<file path="config.mk">
export PLATFORM = asap7
export DESIGN_NAME = traffic_phase_ctrl
export DESIGN_NICKNAME = d
export VERILOG_FILES = /design/src/rtl/traffic_phase_ctrl_pkg.sv /design/src/rtl/traffic_phase_ctrl_phase_timer.sv /design/src/rtl/traffic_phase_ctrl.sv
export SDC_FILE = /design/constraint.sdc
export NUM_CORES = 1
export LEC_CHECK = 0
export BUFFER_PORTS_ARGS = -buffer_cell BUFx4_ASAP7_75t_R
export CORE_ASPECT_RATIO = 0.5
export CORE_MARGIN = 1
export CORE_UTILIZATION = 25
export CORNER = WC
export CTS_CLUSTER_SIZE = 20
export DETAILED_ROUTE_END_ITERATION = 8
export PLACE_DENSITY = 0.45
export SLEW_MARGIN = 10
export SYNTH_ARGS = -nofsm -noshare
export SYNTH_HDL_FRONTEND = slang
export SYNTH_HIERARCHICAL = 1
export SYNTH_MINIMUM_KEEP_SIZE = 0
export SYNTH_SLANG_ARGS = --single-unit
</file>
<file path="constraint.sdc">
# times in ps, capacitances in fF
create_clock -name clk -period 1730 [get_ports clk]
set_input_delay 86.5 -clock clk [delete_from_list [all_inputs] [get_ports clk]]
set_output_delay 86.5 -clock clk [all_outputs]
set_load 1 [all_outputs]
</file>
<file path="src/rtl/traffic_phase_ctrl_pkg.sv">
// Shared phase codes and default timings for the traffic signal phase sequencer.
// The phase code is driven straight onto the lamp demux selects as {sel0, sel1}.
package traffic_phase_ctrl_pkg;

   localparam int unsigned PHASE_W = 2;

   typedef enum logic [PHASE_W-1:0] {
      PH_RED    = 2'b00,
      PH_YELLOW = 2'b01,
      PH_GREEN  = 2'b10
   } phase_e;

   localparam int unsigned DEF_T_RED       = 5;
   localparam int unsigned DEF_T_GREEN     = 6;
   localparam int unsigned DEF_T_YELLOW    = 2;
   localparam int unsigned DEF_T_MIN_GREEN = 3;
   localparam int unsigned DEF_CNT_W       = 8;

endpackage

</file>
<file path="src/rtl/traffic_phase_ctrl_phase_timer.sv">
// Loadable down-counter holding the ticks left in the current phase minus one.
// Load wins over decrement; the count saturates at zero.
module traffic_phase_ctrl_phase_timer #(
   parameter int unsigned      CNT_W   = 8,
   parameter logic [CNT_W-1:0] RST_VAL = '0
) (
   input  logic             clk,
   input  logic             rst,
   input  logic             load,
   input  logic [CNT_W-1:0] load_val,
   input  logic             dec,
   output logic             zero,
   output logic [CNT_W-1:0] count
);

   assign zero = (count == '0);

   always_ff @(posedge clk or posedge rst) begin
      if (rst) begin
         count <= RST_VAL;
      end else if (load) begin
         count <= load_val;
      end else if (dec && !zero) begin
         count <= count - CNT_W'(1);
      end
   end

endmodule

</file>
<file path="src/rtl/traffic_phase_ctrl.sv">
// Timed RED->GREEN->YELLOW phase sequencer for one signal head, advancing on tick,
// with a latched pedestrian request that cuts GREEN short and an enable that freezes it.
module traffic_phase_ctrl
   import traffic_phase_ctrl_pkg::*;
#(
   parameter int unsigned T_RED       = DEF_T_RED,
   parameter int unsigned T_GREEN     = DEF_T_GREEN,
   parameter int unsigned T_YELLOW    = DEF_T_YELLOW,
   parameter int unsigned T_MIN_GREEN = DEF_T_MIN_GREEN,
   parameter int unsigned CNT_W       = DEF_CNT_W
) (
   input  logic             clk,
   input  logic             rst,
   input  logic             tick,
   input  logic             en,
   input  logic             ped_req,
   output logic             lamp_en,
   output logic             sel0,
   output logic             sel1,
   output logic             ped_ack,
   output logic [CNT_W-1:0] remain
);

   localparam logic [CNT_W-1:0] LD_RED     = CNT_W'(T_RED - 1);
   localparam logic [CNT_W-1:0] LD_GREEN   = CNT_W'(T_GREEN - 1);
   localparam logic [CNT_W-1:0] LD_YELLOW  = CNT_W'(T_YELLOW - 1);
   // Timer value at or below which a pending request ends GREEN after T_MIN_GREEN ticks.
   localparam logic [CNT_W-1:0] GREEN_EXIT = CNT_W'(T_GREEN - T_MIN_GREEN);

   phase_e           state_q;
   phase_e           state_d;
   logic             ped_pend_q;
   logic             ped_pend_d;
   logic             ack_d;
   logic             tmr_load;
   logic [CNT_W-1:0] tmr_load_val;
   logic             tmr_dec;
   logic             tmr_zero;
   logic             tick_act;

   assign tick_act = tick & en;

   traffic_phase_ctrl_phase_timer #(
      .CNT_W   (CNT_W),
      .RST_VAL (LD_RED)
   ) u_phase_timer (
      .clk      (clk),
      .rst      (rst),
      .load     (tmr_load),
      .load_val (tmr_load_val),
      .dec      (tmr_dec),
      .zero     (tmr_zero),
      .count    (remain)
   );

   // State, pending-request latch and output registers.
   always_ff @(posedge clk or posedge rst) begin
      if (rst) begin
         state_q    <= PH_RED;
         ped_pend_q <= 1'b0;
         ped_ack    <= 1'b0;
         lamp_en    <= 1'b0;
         sel0       <= 1'b0;
         sel1       <= 1'b0;
      end else begin
         state_q    <= state_d;
         ped_pend_q <= ped_pend_d;
         ped_ack    <= ack_d;
         lamp_en    <= en;
         sel0       <= state_d[1];
         sel1       <= state_d[0];
      end
   end

   // Next-phase and timer control; the timer only moves on an enabled tick.
   always_comb begin
      state_d      = state_q;
      ped_pend_d   = ped_pend_q | ped_req;
      ack_d        = 1'b0;
      tmr_load     = 1'b0;
      tmr_load_val = '0;
      tmr_dec      = 1'b0;

      case (state_q)
         PH_RED: begin
            if (tick_act) begin
               if (tmr_zero) begin
                  state_d      = PH_GREEN;
                  tmr_load     = 1'b1;
                  tmr_load_val = LD_GREEN;
               end else begin
                  tmr_dec = 1'b1;
               end
            end
         end
         PH_GREEN: begin
            if (tick_act) begin
               if (tmr_zero || (ped_pend_q && (remain <= GREEN_EXIT))) begin
                  state_d      = PH_YELLOW;
                  tmr_load     = 1'b1;
                  tmr_load_val = LD_YELLOW;
               end else begin
                  tmr_dec = 1'b1;
               end
            end
         end
         PH_YELLOW: begin
            if (tick_act) begin
               if (tmr_zero) begin
                  state_d      = PH_RED;
                  tmr_load     = 1'b1;
                  tmr_load_val = LD_RED;
                  // A request on this same edge counts as served by this ack.
                  if (ped_pend_q) begin
                     ped_pend_d = 1'b0;
                     ack_d      = 1'b1;
                  end
               end else begin
                  tmr_dec = 1'b1;
               end
            end
         end
         default: begin
            state_d      = PH_RED;
            tmr_load     = 1'b1;
            tmr_load_val = LD_RED;
         end
      endcase
   end

endmodule
</file>
==> run metrics, run 1 <==
HP Class in2reg; Setup CP Type reg2reg; Chip Width 12.32 um; antenna viol nets, final 0; DRC viols 0; PwrDens 1703 nW/um2; CTS root buffer BUFx2; worst-skew pair later-pin latency 62 ps; Synth async-reset ratio 1.000; core area 49.86 um2; Fin. Hold Viols 0; Leakage 0.1702 uW; Mean Syn Cell Area 0.1292 um2; WL M4 17 um; fin crit share 0.3427; Post-Synthesis Cells 103; max_slew headroom 0.5668; Hold-fix buffers, CTS 0; Layout Area Growth over Synthesis 23.22%; pin count of the biggest net entering global routing 11; filler instances 261; fmax 1687 MHz; via count 979; Final Max Slew Viols 0; clock tree buffer depth 2; # IOs 17; IO Port Bufs 16; Least-Margin Pin Slew 138.6 ps; post-route minimum period 592.9 ps; share of layout cells above drive strength 1 0.3358; Yosys top cell area share 0.3702; post-synthesis cell area 13.31 um2; crit path max fanout 10; ANT cells 0; top_reg_cell synth DFFASRHQNx1; first-pass GRT wire length 443 um; element type at the critical path end register; vias per inst 5.759; CTS tree built; Max VDD drop 0.5029 mV; setup TNS 0 ps; Nets 140; GRT overflow 0; initial DRC count 37; die area 88.20 um2; post-synthesis cell type count 29; vias in the first global route 954; sequential-to-total area share from yosys stat 0.3702; postcts setup bufs 0; CTS sink count 13; drt first pass iters 4; WL/cell 1.541 um; largest cells by area after synthesis DFFASRHQNx1 (37%), AO21x1 (6.6%), INVx1 (5.9%); Total Wirelength 262 um; GRT Total Usage 0.04013; wire length on M2 108 um; Num CTS Buffers 3; H-tree depth 1; die height 7.160 um; flops & latches, synth 13; # rows 18; post-CTS sizing 0; skew final 4.297 ps; FF+latch area 4.928 um2; GPL Wtd Cong 0.5080; final core occ 0.3289; RSZ-0062 raised after global routing false; CP Launch Type register; Worst-path clk slew 39 ps; Max Cap Violations 0; Req. time, crit path 1770 ps; outcome complete, no violations; CP arrival 633 ps; WL M3 120 um; Synth warnings 33; Initial Util 0.2670; area of the multi-input gates 6.823 um2; Final setup viols 0; DPL Wire Length 214.2 um; largest area contributor in the netlist DFFASRHQNx1
-- sequential cells by signal (all words and copies together), names as in the netlist --
| register | cells |
|---|---|
| u_phase_timer/count | 8 |
| lamp_en | 1 |
| ped_ack | 1 |
| ped_pend_q | 1 |
| sel0 | 1 |
| state_q | 1 |
-- final timing paths --
kind / startpoint / depth (start not counted) / slack [ps] / to
max: u_phase_timer/count[1]$_DFFE_PP0P_ / 8 / 1137 / u_phase_timer/count[1]$_DFFE_PP0P_
min: en / 1 / 38 / lamp_en$_DFF_PP0_
max reg2reg: u_phase_timer/count[1]$_DFFE_PP0P_ / 8 / 1137 / u_phase_timer/count[1]$_DFFE_PP0P_
min reg2reg: u_phase_timer/count[7]$_DFFE_PP0P_ / 2 / 116 / u_phase_timer/count[7]$_DFFE_PP0P_
max in group asynchronous: rst / 2 / 1611 / u_phase_timer/count[2]$_DFFE_PP1P_
min in group asynchronous: rst / 2 / 44 / ped_ack$_DFF_PP0_
-- per-layer routing --
layer	share of wire	global-route usage	up-vias
M1	-	-	393
M5	0.057	0.01733	0
M7	0	0	-
M3	0.46	0.07519	46
M2	0.41	0.08971	525
M4	0.065	0.01507	15
M6	0	0	0
-- layout make-up --
class                           instances  share of cell area
Clock buffer                            4             0.01778
Inverter                               19             0.05156
Multi-Input combinational cell         63              0.4160
Sequential cell                        13              0.3004
Tap cell                               36             0.06400
Tie cell                               19             0.05067
Timing Repair Buffer                   16             0.09956
-- cells by family after synthesis --
kind of cell | share of synthesized area
AOI/OAI and AO/OA | 0.2432
other | 0.009858
buffers and inverters | 0.1073
DFF | 0.3702
xor gates and xnor gates | 0.02410
and+or+nand+nor | 0.2453
-- cells in the mapped netlist (2+ instances only) --
master / n
BUFx2: 2
OA21x2: 5
OR3x1: 4
NAND2x1: 2
OAI21x1: 2
AND4x1: 3
INVx1: 18
AND3x1: 3
AO31x2: 2
NAND3x1: 2
AND4x2: 3
NOR2x1: 5
OA211x2: 3
BUFx6f: 3
AO21x1: 10
AND2x2: 7
OR4x1: 2
XNOR2x2: 2
AOI21x1: 2
TIEHIx1: 2
DFFASRHQNx1: 13
-- cells in the final DEF (no fill, tap or decap), types with 3 or more instances in the layout --
cell / netlist / final
AND4x1: 3 / 3
BUFx4: 0 / 16
INVx1: 18 / 18
BUFx2: 2 / 4
OR3x1: 4 / 4
DFFASRHQNx1: 13 / 13
TIELOx1: 1 / 6
AND3x1: 3 / 3
AO21x1: 10 / 10
NOR2x1: 5 / 5
AND4x2: 3 / 3
OA21x2: 5 / 5
TIEHIx1: 2 / 13
AND2x2: 7 / 7
OA211x2: 3 / 3
-- critical path: stages, from the launching register on --
cell and delay (ps):
DFFASRHQNx1 129, AND4x2 90, AND2x2 51, AND3x1 52, AO221x1 69, INVx1 78
NAND2x1 33, AO21x1 28, OA211x2 38
-- metrics by stage --
stage / hold slack (ps) / setup slack [ps] / cell area (um2) / total power, uW / instances
2_1_floorplan: 67.64 / 1164 / 14.01 / 21.23 / 119
3_3_place_gp: 111.2 / 1145 / 16.11 / 24.24 / 166
3_5_place_dp: 111.8 / 1138 / 16.11 / 24.17 / 166
4_1_cts: 34.97 / 1137 / 16.40 / 28.33 / 170
5_1_grt: 34.90 / 1109 / 16.40 / 29.23 / 170
6_report: 38.22 / 1137 / 16.40 / 27.94 / 170
-- where the power goes --
group          leakage (uW)  internal, uW  switching [uW]
Combinational         0.133          7.22            4.89
Sequential           0.0329          8.84            2.63
Clock               0.00377          1.82            2.35
(Power assumes the default switching activity.)
==> inputs of run 2 (changes only) <==
==> constraint.sdc (replaced) <==
# times in ps, capacitances in fF
create_clock -name clk -period 580 [get_ports clk]
set_input_delay 29 -clock clk [delete_from_list [all_inputs] [get_ports clk]]
set_output_delay 29 -clock clk [all_outputs]
set_load 1 [all_outputs]
==> run metrics, run 2 (synthesis results as in run 1) <==
core area 49.86 um2 (unchanged); DPL Wire Length 225.4 um (was 214.2 um); P_int 54.40 uW (was 17.89 uW); Max Cap Violations 0 (unchanged); GRT Total Usage 0.04330 (was 0.04013); pin count of the biggest net entering global routing 10 (was 11); reg-to-reg slack, setup 80 ps (was 1137 ps); Non-Filler Cell Area, Final 16.84 um2 (was 16.40 um2); HP Class in2reg (unchanged); CTS tree built (unchanged); crit path max fanout 5 (was 10); Final Max Slew Viols 0 (unchanged); CP arrival 565 ps (was 633 ps); max FFs per register 8 (unchanged); CTS sink count 13 (unchanged); PwrDens 5068 nW/um2 (was 1703 nW/um2); element type at the critical path end register (unchanged); outcome complete, no violations (unchanged); most frequent cells in the layout INVx1 (18), BUFx4 (16), DFFASRHQNx1 (13), TIEHIx1 (13) (was INVx1 (18), BUFx4 (16), DFFASRHQNx1 (13), TIEHIx1 (13), AO21x1 (10)); pre-CTS setup slack 83.18 ps (was 1138 ps); final core occ 0.3377 (was 0.3289); IO Port Bufs 16 (unchanged); GRT overflow 0 (unchanged); post-route minimum period 500.3 ps (was 592.9 ps); Comb pwr share 0.473 (was 0.438); crit path to u_phase_timer/count[5]$_DFFE_PP0P_ (was u_phase_timer/count[1]$_DFFE_PP0P_); post-layout total power 85.35 uW (was 27.94 uW); filler instances 268 (was 261); # rows 18 (unchanged); via count 1032 (was 979); Leakage 0.1779 uW (was 0.1702 uW); WL/cell 1.614 um (was 1.541 um); Total Wirelength 284 um (was 262 um); max_slew headroom 0.6147 (was 0.5668); Final setup viols 0 (unchanged); worst-skew pair later-pin latency 63 ps (was 62 ps); CTS root buffer BUFx2 (unchanged); clock tree buffer depth 2 (unchanged); # IOs 17 (unchanged); Initial Util 0.2670 (unchanged); Layout Area Growth over Synthesis 26.50% (was 23.22%); area of the multi-input gates 6.823 um2 (unchanged); sw power 30.77 uW (was 9.878 uW); die height 7.160 um (unchanged); vias per inst 5.864 (was 5.759); Seq pwr share 0.378 (was 0.412); antenna viol nets, final 0 (unchanged); share of layout cells above drive strength 1 0.3643 (was 0.3358); Num CTS Buffers 3 (unchanged); first-pass GRT wire length 471 um (was 443 um); skew final 4.141 ps (was 4.297 ps); ANT cells 0 (unchanged); Reg2Reg Capture Point u_phase_timer/count[5]$_DFFE_PP0P_ (was u_phase_timer/count[1]$_DFFE_PP0P_); drt first pass iters 4 (unchanged); FF+latch area 4.928 um2 (unchanged); Fin. Hold Viols 0 (unchanged); sw frac 0.3606 (was 0.3536); GPL Wtd Cong 0.4879 (was 0.5080); Critical Path Source u_phase_timer/count[4]$_DFFE_PP0P_ (was u_phase_timer/count[1]$_DFFE_PP0P_); die area 88.20 um2 (unchanged); setup TNS 0 ps (unchanged); DP Area 16.40 um2 (was 16.11 um2); part of the power in the clock network 0.150 (about the same); Setup CP Type reg2reg (unchanged); initial DRC count 85 (was 37); Least-Margin Pin Slew 123.3 ps (was 138.6 ps); post-CTS sizing 0 (unchanged); CP Launch Type register (unchanged); Nets 146 (was 140); Worst-path clk slew 40 ps (was 39 ps); final worst setup slack 79.73 ps (was 1137 ps); Worst Reg-to-Reg Cells 8 (unchanged); Top reg by flops u_phase_timer/count (unchanged); fmax 1999 MHz (was 1687 MHz); RSZ-0062 raised after global routing false (unchanged); vias in the first global route 997 (was 954); start of the worst register-to-register path u_phase_timer/count[4]$_DFFE_PP0P_ (was u_phase_timer/count[1]$_DFFE_PP0P_); Chip Width 12.32 um (unchanged); Max VDD drop 1.360 mV (was 0.5029 mV); fin crit share 0.8625 (was 0.3427); H-tree depth 1 (unchanged); Req. time, crit path 645 ps (was 1770 ps); most common cell after layout, fill and taps aside INVx1 (unchanged); DRC viols 0 (unchanged)
[run 2: cell count changes in the layout (fill, tap and decap cells not counted)]
cell	previous run	this run
BUFx2	4	10
[run 2: stage by stage]
stage | cells | hold WS [ps]
after CTS | 176 | 2.253
after global routing | 176 | 0.001631
after floorplan | 119 | 10.14
final | 176 | 4.972
after detailed placement | 170 | 53.97
after global placement | 170 | 53.82
[run 2: worst min-delay path by stage]
stage          start                 to  slack (ps)  depth (start not counted)
2_1_floorplan     en  lamp_en$_DFF_PP0_          10                          0
3_3_place_gp      en  lamp_en$_DFF_PP0_          54                          1
3_5_place_dp      en  lamp_en$_DFF_PP0_          54                          1
4_1_cts           en  lamp_en$_DFF_PP0_           2                          2
5_1_grt           en  lamp_en$_DFF_PP0_       0.002                          2
6_report          en  lamp_en$_DFF_PP0_           5                          2
[run 2: power groups by stage]
stage	logic (uW)	clock network, uW	registers [uW]
floorplan	30.8	0	32.2
global placement	40.8	0	32.9
detailed placement	40.3	0	32.9
CTS	40.7	13.4	32.3
global route	42.5	13.8	32.8
finish	40.3	12.8	32.2
[run 2: layout make-up]
class | count | area share
multi-input cells | 63 | 0.4052
tie cells | 19 | 0.04935
well taps | 36 | 0.06234
flip-flops and latches | 13 | 0.2926
repair buffers | 22 | 0.1229
inverters | 19 | 0.05022
clock buffers | 4 | 0.01732
[run 2: what timing repair did]
| item | CTS | global route |
|---|---|---|
| hold buffers | 2 | 0 |
| endpoints found under the hold margin | 13 | 0 |
| setup buffers | 0 | 0 |
| setup endpoints to repair | 0 | 0 |
[run 2: critical path, stage by stage (launching register included)]
cell and delay (ps):
DFFASRHQNx1 120, INVx1 47, OR3x1 53, OA21x2 41, OA21x2 38, INVx1 27, AO21x1 51, OR5x2 90
AO31x2 34
[run 2: metal layers]
metal  part of all wire  global-route usage  vias to the layer above  wire [um]
M1                    -                   -                      405          -
M2                 0.43             0.09757                      562        123
M3                 0.45             0.07888                       47        127
M4                0.060             0.01598                       18         17
M5                0.053             0.02079                        0         15
M6                    0                   0                        0          0
M7                    0                   0                        -          0
==> inputs of run 3 (changes only) <==
--- a/config.mk
+++ b/config.mk
@@ -6,13 +6,12 @@
 export NUM_CORES = 1
 export LEC_CHECK = 0
 export BUFFER_PORTS_ARGS = -buffer_cell BUFx4_ASAP7_75t_R
-export CORE_ASPECT_RATIO = 0.5
 export CORE_MARGIN = 1
-export CORE_UTILIZATION = 25
+export CORE_UTILIZATION = 49
 export CORNER = WC
 export CTS_CLUSTER_SIZE = 20
 export DETAILED_ROUTE_END_ITERATION = 8
-export PLACE_DENSITY = 0.45
+export PLACE_DENSITY = 0.73
 export SLEW_MARGIN = 10
 export SYNTH_ARGS = -nofsm -noshare
 export SYNTH_HDL_FRONTEND = slang
==> run metrics, run 3 (synthesis results as in run 1) <==
CP max stage cell DFFASRHQNx1 (unchanged); post-layout total power 89.33 uW (was 85.35 uW); Setup CP Type reg2reg (unchanged); Req. time, crit path 639 ps (was 645 ps); post-route minimum period 499.5 ps (was 500.3 ps); most common cell after layout, fill and taps aside INVx1 (unchanged); Max stage delay on crit path 117 ps (was 120 ps); max FFs per register 8 (unchanged); Layout Area Growth over Synthesis 27.93% (was 26.50%); Worst-path clk slew 40 ps (about the same); first-pass GRT wire length 409 um (was 471 um); fin crit share 0.8612 (was 0.8625); share of layout cells above drive strength 1 0.3643 (unchanged); Num CTS Buffers 3 (unchanged); Final Max Slew Viols 0 (unchanged); Leakage 0.1812 uW (was 0.1779 uW); P_int 58.72 uW (was 54.40 uW); CP Cell Sequence INVx1 > OR4x1 > OA21x2 > OA21x2 > INVx1 > AO21x1 > OR5x2 > AO31x2 (was INVx1 > OR3x1 > OA21x2 > OA21x2 > INVx1 > AO21x1 > OR5x2 > AO31x2); Seq pwr share 0.362 (was 0.378); core area 26.59 um2 (was 49.86 um2); IO Port Bufs 16 (unchanged); Total Wirelength 245 um (was 284 um); PwrDens 5245 nW/um2 (was 5068 nW/um2); Nets 146 (unchanged); # IOs 17 (unchanged); most frequent cells in the layout INVx1 (18), BUFx4 (16), DFFASRHQNx1 (13), TIEHIx1 (13), AO21x1 (10) (was INVx1 (18), BUFx4 (16), DFFASRHQNx1 (13), TIEHIx1 (13)); worst-skew pair later-pin latency 63 ps (about the same); max_slew headroom 0.6534 (was 0.6147); WL/cell 1.376 um (was 1.614 um); sw power 30.43 uW (was 30.77 uW); CP Buf/Inv Count 2 (unchanged); # rows 19 (was 18); H-tree depth 1 (unchanged); pin count of the biggest net entering global routing 10 (unchanged); Crit. path cell count 8 (unchanged); drt first pass iters 4 (unchanged); Max Cap Violations 0 (unchanged); Max VDD drop 3.535 mV (was 1.360 mV); DRC viols 0 (unchanged); via count 1038 (was 1032); CP Launch Type register (unchanged); CTS tree built (unchanged); die area 52.01 um2 (was 88.20 um2); fmax 2002 MHz (was 1999 MHz); Non-Filler Cell Area, Final 17.03 um2 (was 16.84 um2); GRT overflow 0 (unchanged); Chip Width 7.212 um (was 12.32 um); antenna viol nets, final 0 (unchanged); GRT Total Usage 0.06263 (was 0.04330); Least-Margin Pin Slew 110.9 ps (was 123.3 ps); setup TNS 0 ps (unchanged); CTS root buffer BUFx2 (unchanged); sw frac 0.3406 (was 0.3606); HP Class in2reg (unchanged); Hold Path Depth 2 (unchanged); postcts setup bufs 0 (unchanged); skew final 5.157 ps (was 4.141 ps); Final setup viols 0 (unchanged); DP Area 16.46 um2 (was 16.40 um2); DPL Wire Length 203.5 um (was 225.4 um); crit path max fanout 4 (was 5); CP arrival 559 ps (was 565 ps); CTS sink count 13 (unchanged); vias per inst 5.831 (was 5.864); RSZ-0062 raised after global routing false (unchanged); initial DRC count 10 (was 85); Worst Reg-to-Reg Cells 8 (unchanged); Top reg by flops u_phase_timer/count (unchanged); vias in the first global route 957 (was 997); Fin Hold WS 6.640 ps (was 4.972 ps); die height 7.212 um (was 7.160 um); Fin. Hold Viols 0 (unchanged); clock tree buffer depth 2 (unchanged); element type at the critical path end register (unchanged); Comb pwr share 0.449 (was 0.473); part of the power in the clock network 0.189 (was 0.150); ANT cells 0 (unchanged); outcome complete, no violations (unchanged); Initial Util 0.5006 (was 0.2670); GPL Wtd Cong 0.5326 (was 0.4879); critical path's top delay family compound AO/OA/AOI/OAI gates (unchanged)
run 3: worst paths after layout:
kind,from,to,slack [ps]
max,u_phase_timer/count[2]$_DFFE_PP1P_,u_phase_timer/count[5]$_DFFE_PP0P_,80
min,en,lamp_en$_DFF_PP0_,7
max reg2reg,u_phase_timer/count[2]$_DFFE_PP1P_,u_phase_timer/count[5]$_DFFE_PP0P_,80
min reg2reg,u_phase_timer/count[7]$_DFFE_PP0P_,u_phase_timer/count[7]$_DFFE_PP0P_,116
max in group asynchronous,rst,u_phase_timer/count[2]$_DFFE_PP1P_,494
min in group asynchronous,rst,lamp_en$_DFF_PP0_,12
run 3: layer usage:
| metal | wire length (um) | global-route usage | up-vias |
|---|---|---|---|
| M7 | 0 | 0 | - |
| M6 | 0 | 0 | 0 |
| M5 | 6 | 0.01928 | 0 |
| M4 | 29 | 0.02459 | 9 |
| M3 | 118 | 0.1238 | 72 |
| M2 | 90 | 0.1394 | 552 |
| M1 | - | - | 405 |
run 3: layout make-up:
cell class / count / area (um2)
Clock buffer: 4 / 0.4228
Fill cell: 151 / 9.564
Inverter: 19 / 0.8456
Multi-Input combinational cell: 63 / 6.823
Sequential cell: 13 / 4.928
Tap cell: 38 / 1.108
Tie cell: 19 / 0.8311
Timing Repair Buffer: 22 / 2.070
run 3: timing repair:
| item | 4_1_cts | 5_1_grt |
|---|---|---|
| gates resized for setup | 0 | 0 |
| hold endpoints to repair | 13 | 0 |
| hold buffers | 2 | 0 |
run 3: stage by stage:
| step | utilization | std cells | setup WS (ps) |
|---|---|---|---|
| floorplan | - | 119 | 13.79 |
| global placement | 0.6190 | 172 | 93.28 |
| finish | 0.6404 | 178 | 80.50 |
| CTS | 0.6404 | 178 | 84.77 |
| detailed placement | 0.6190 | 172 | 91.64 |
| global route | 0.6404 | 178 | 72.00 |
run 3: power groups by stage:
stage	logic [uW]	registers (uW)	clock network, uW
after detailed placement	39.9	32.9	0
after floorplan	30.8	32.2	0
final	40.1	32.4	16.9
after global routing	42.0	32.6	17.8
after global placement	39.9	32.9	0
after CTS	40.3	32.3	17.2
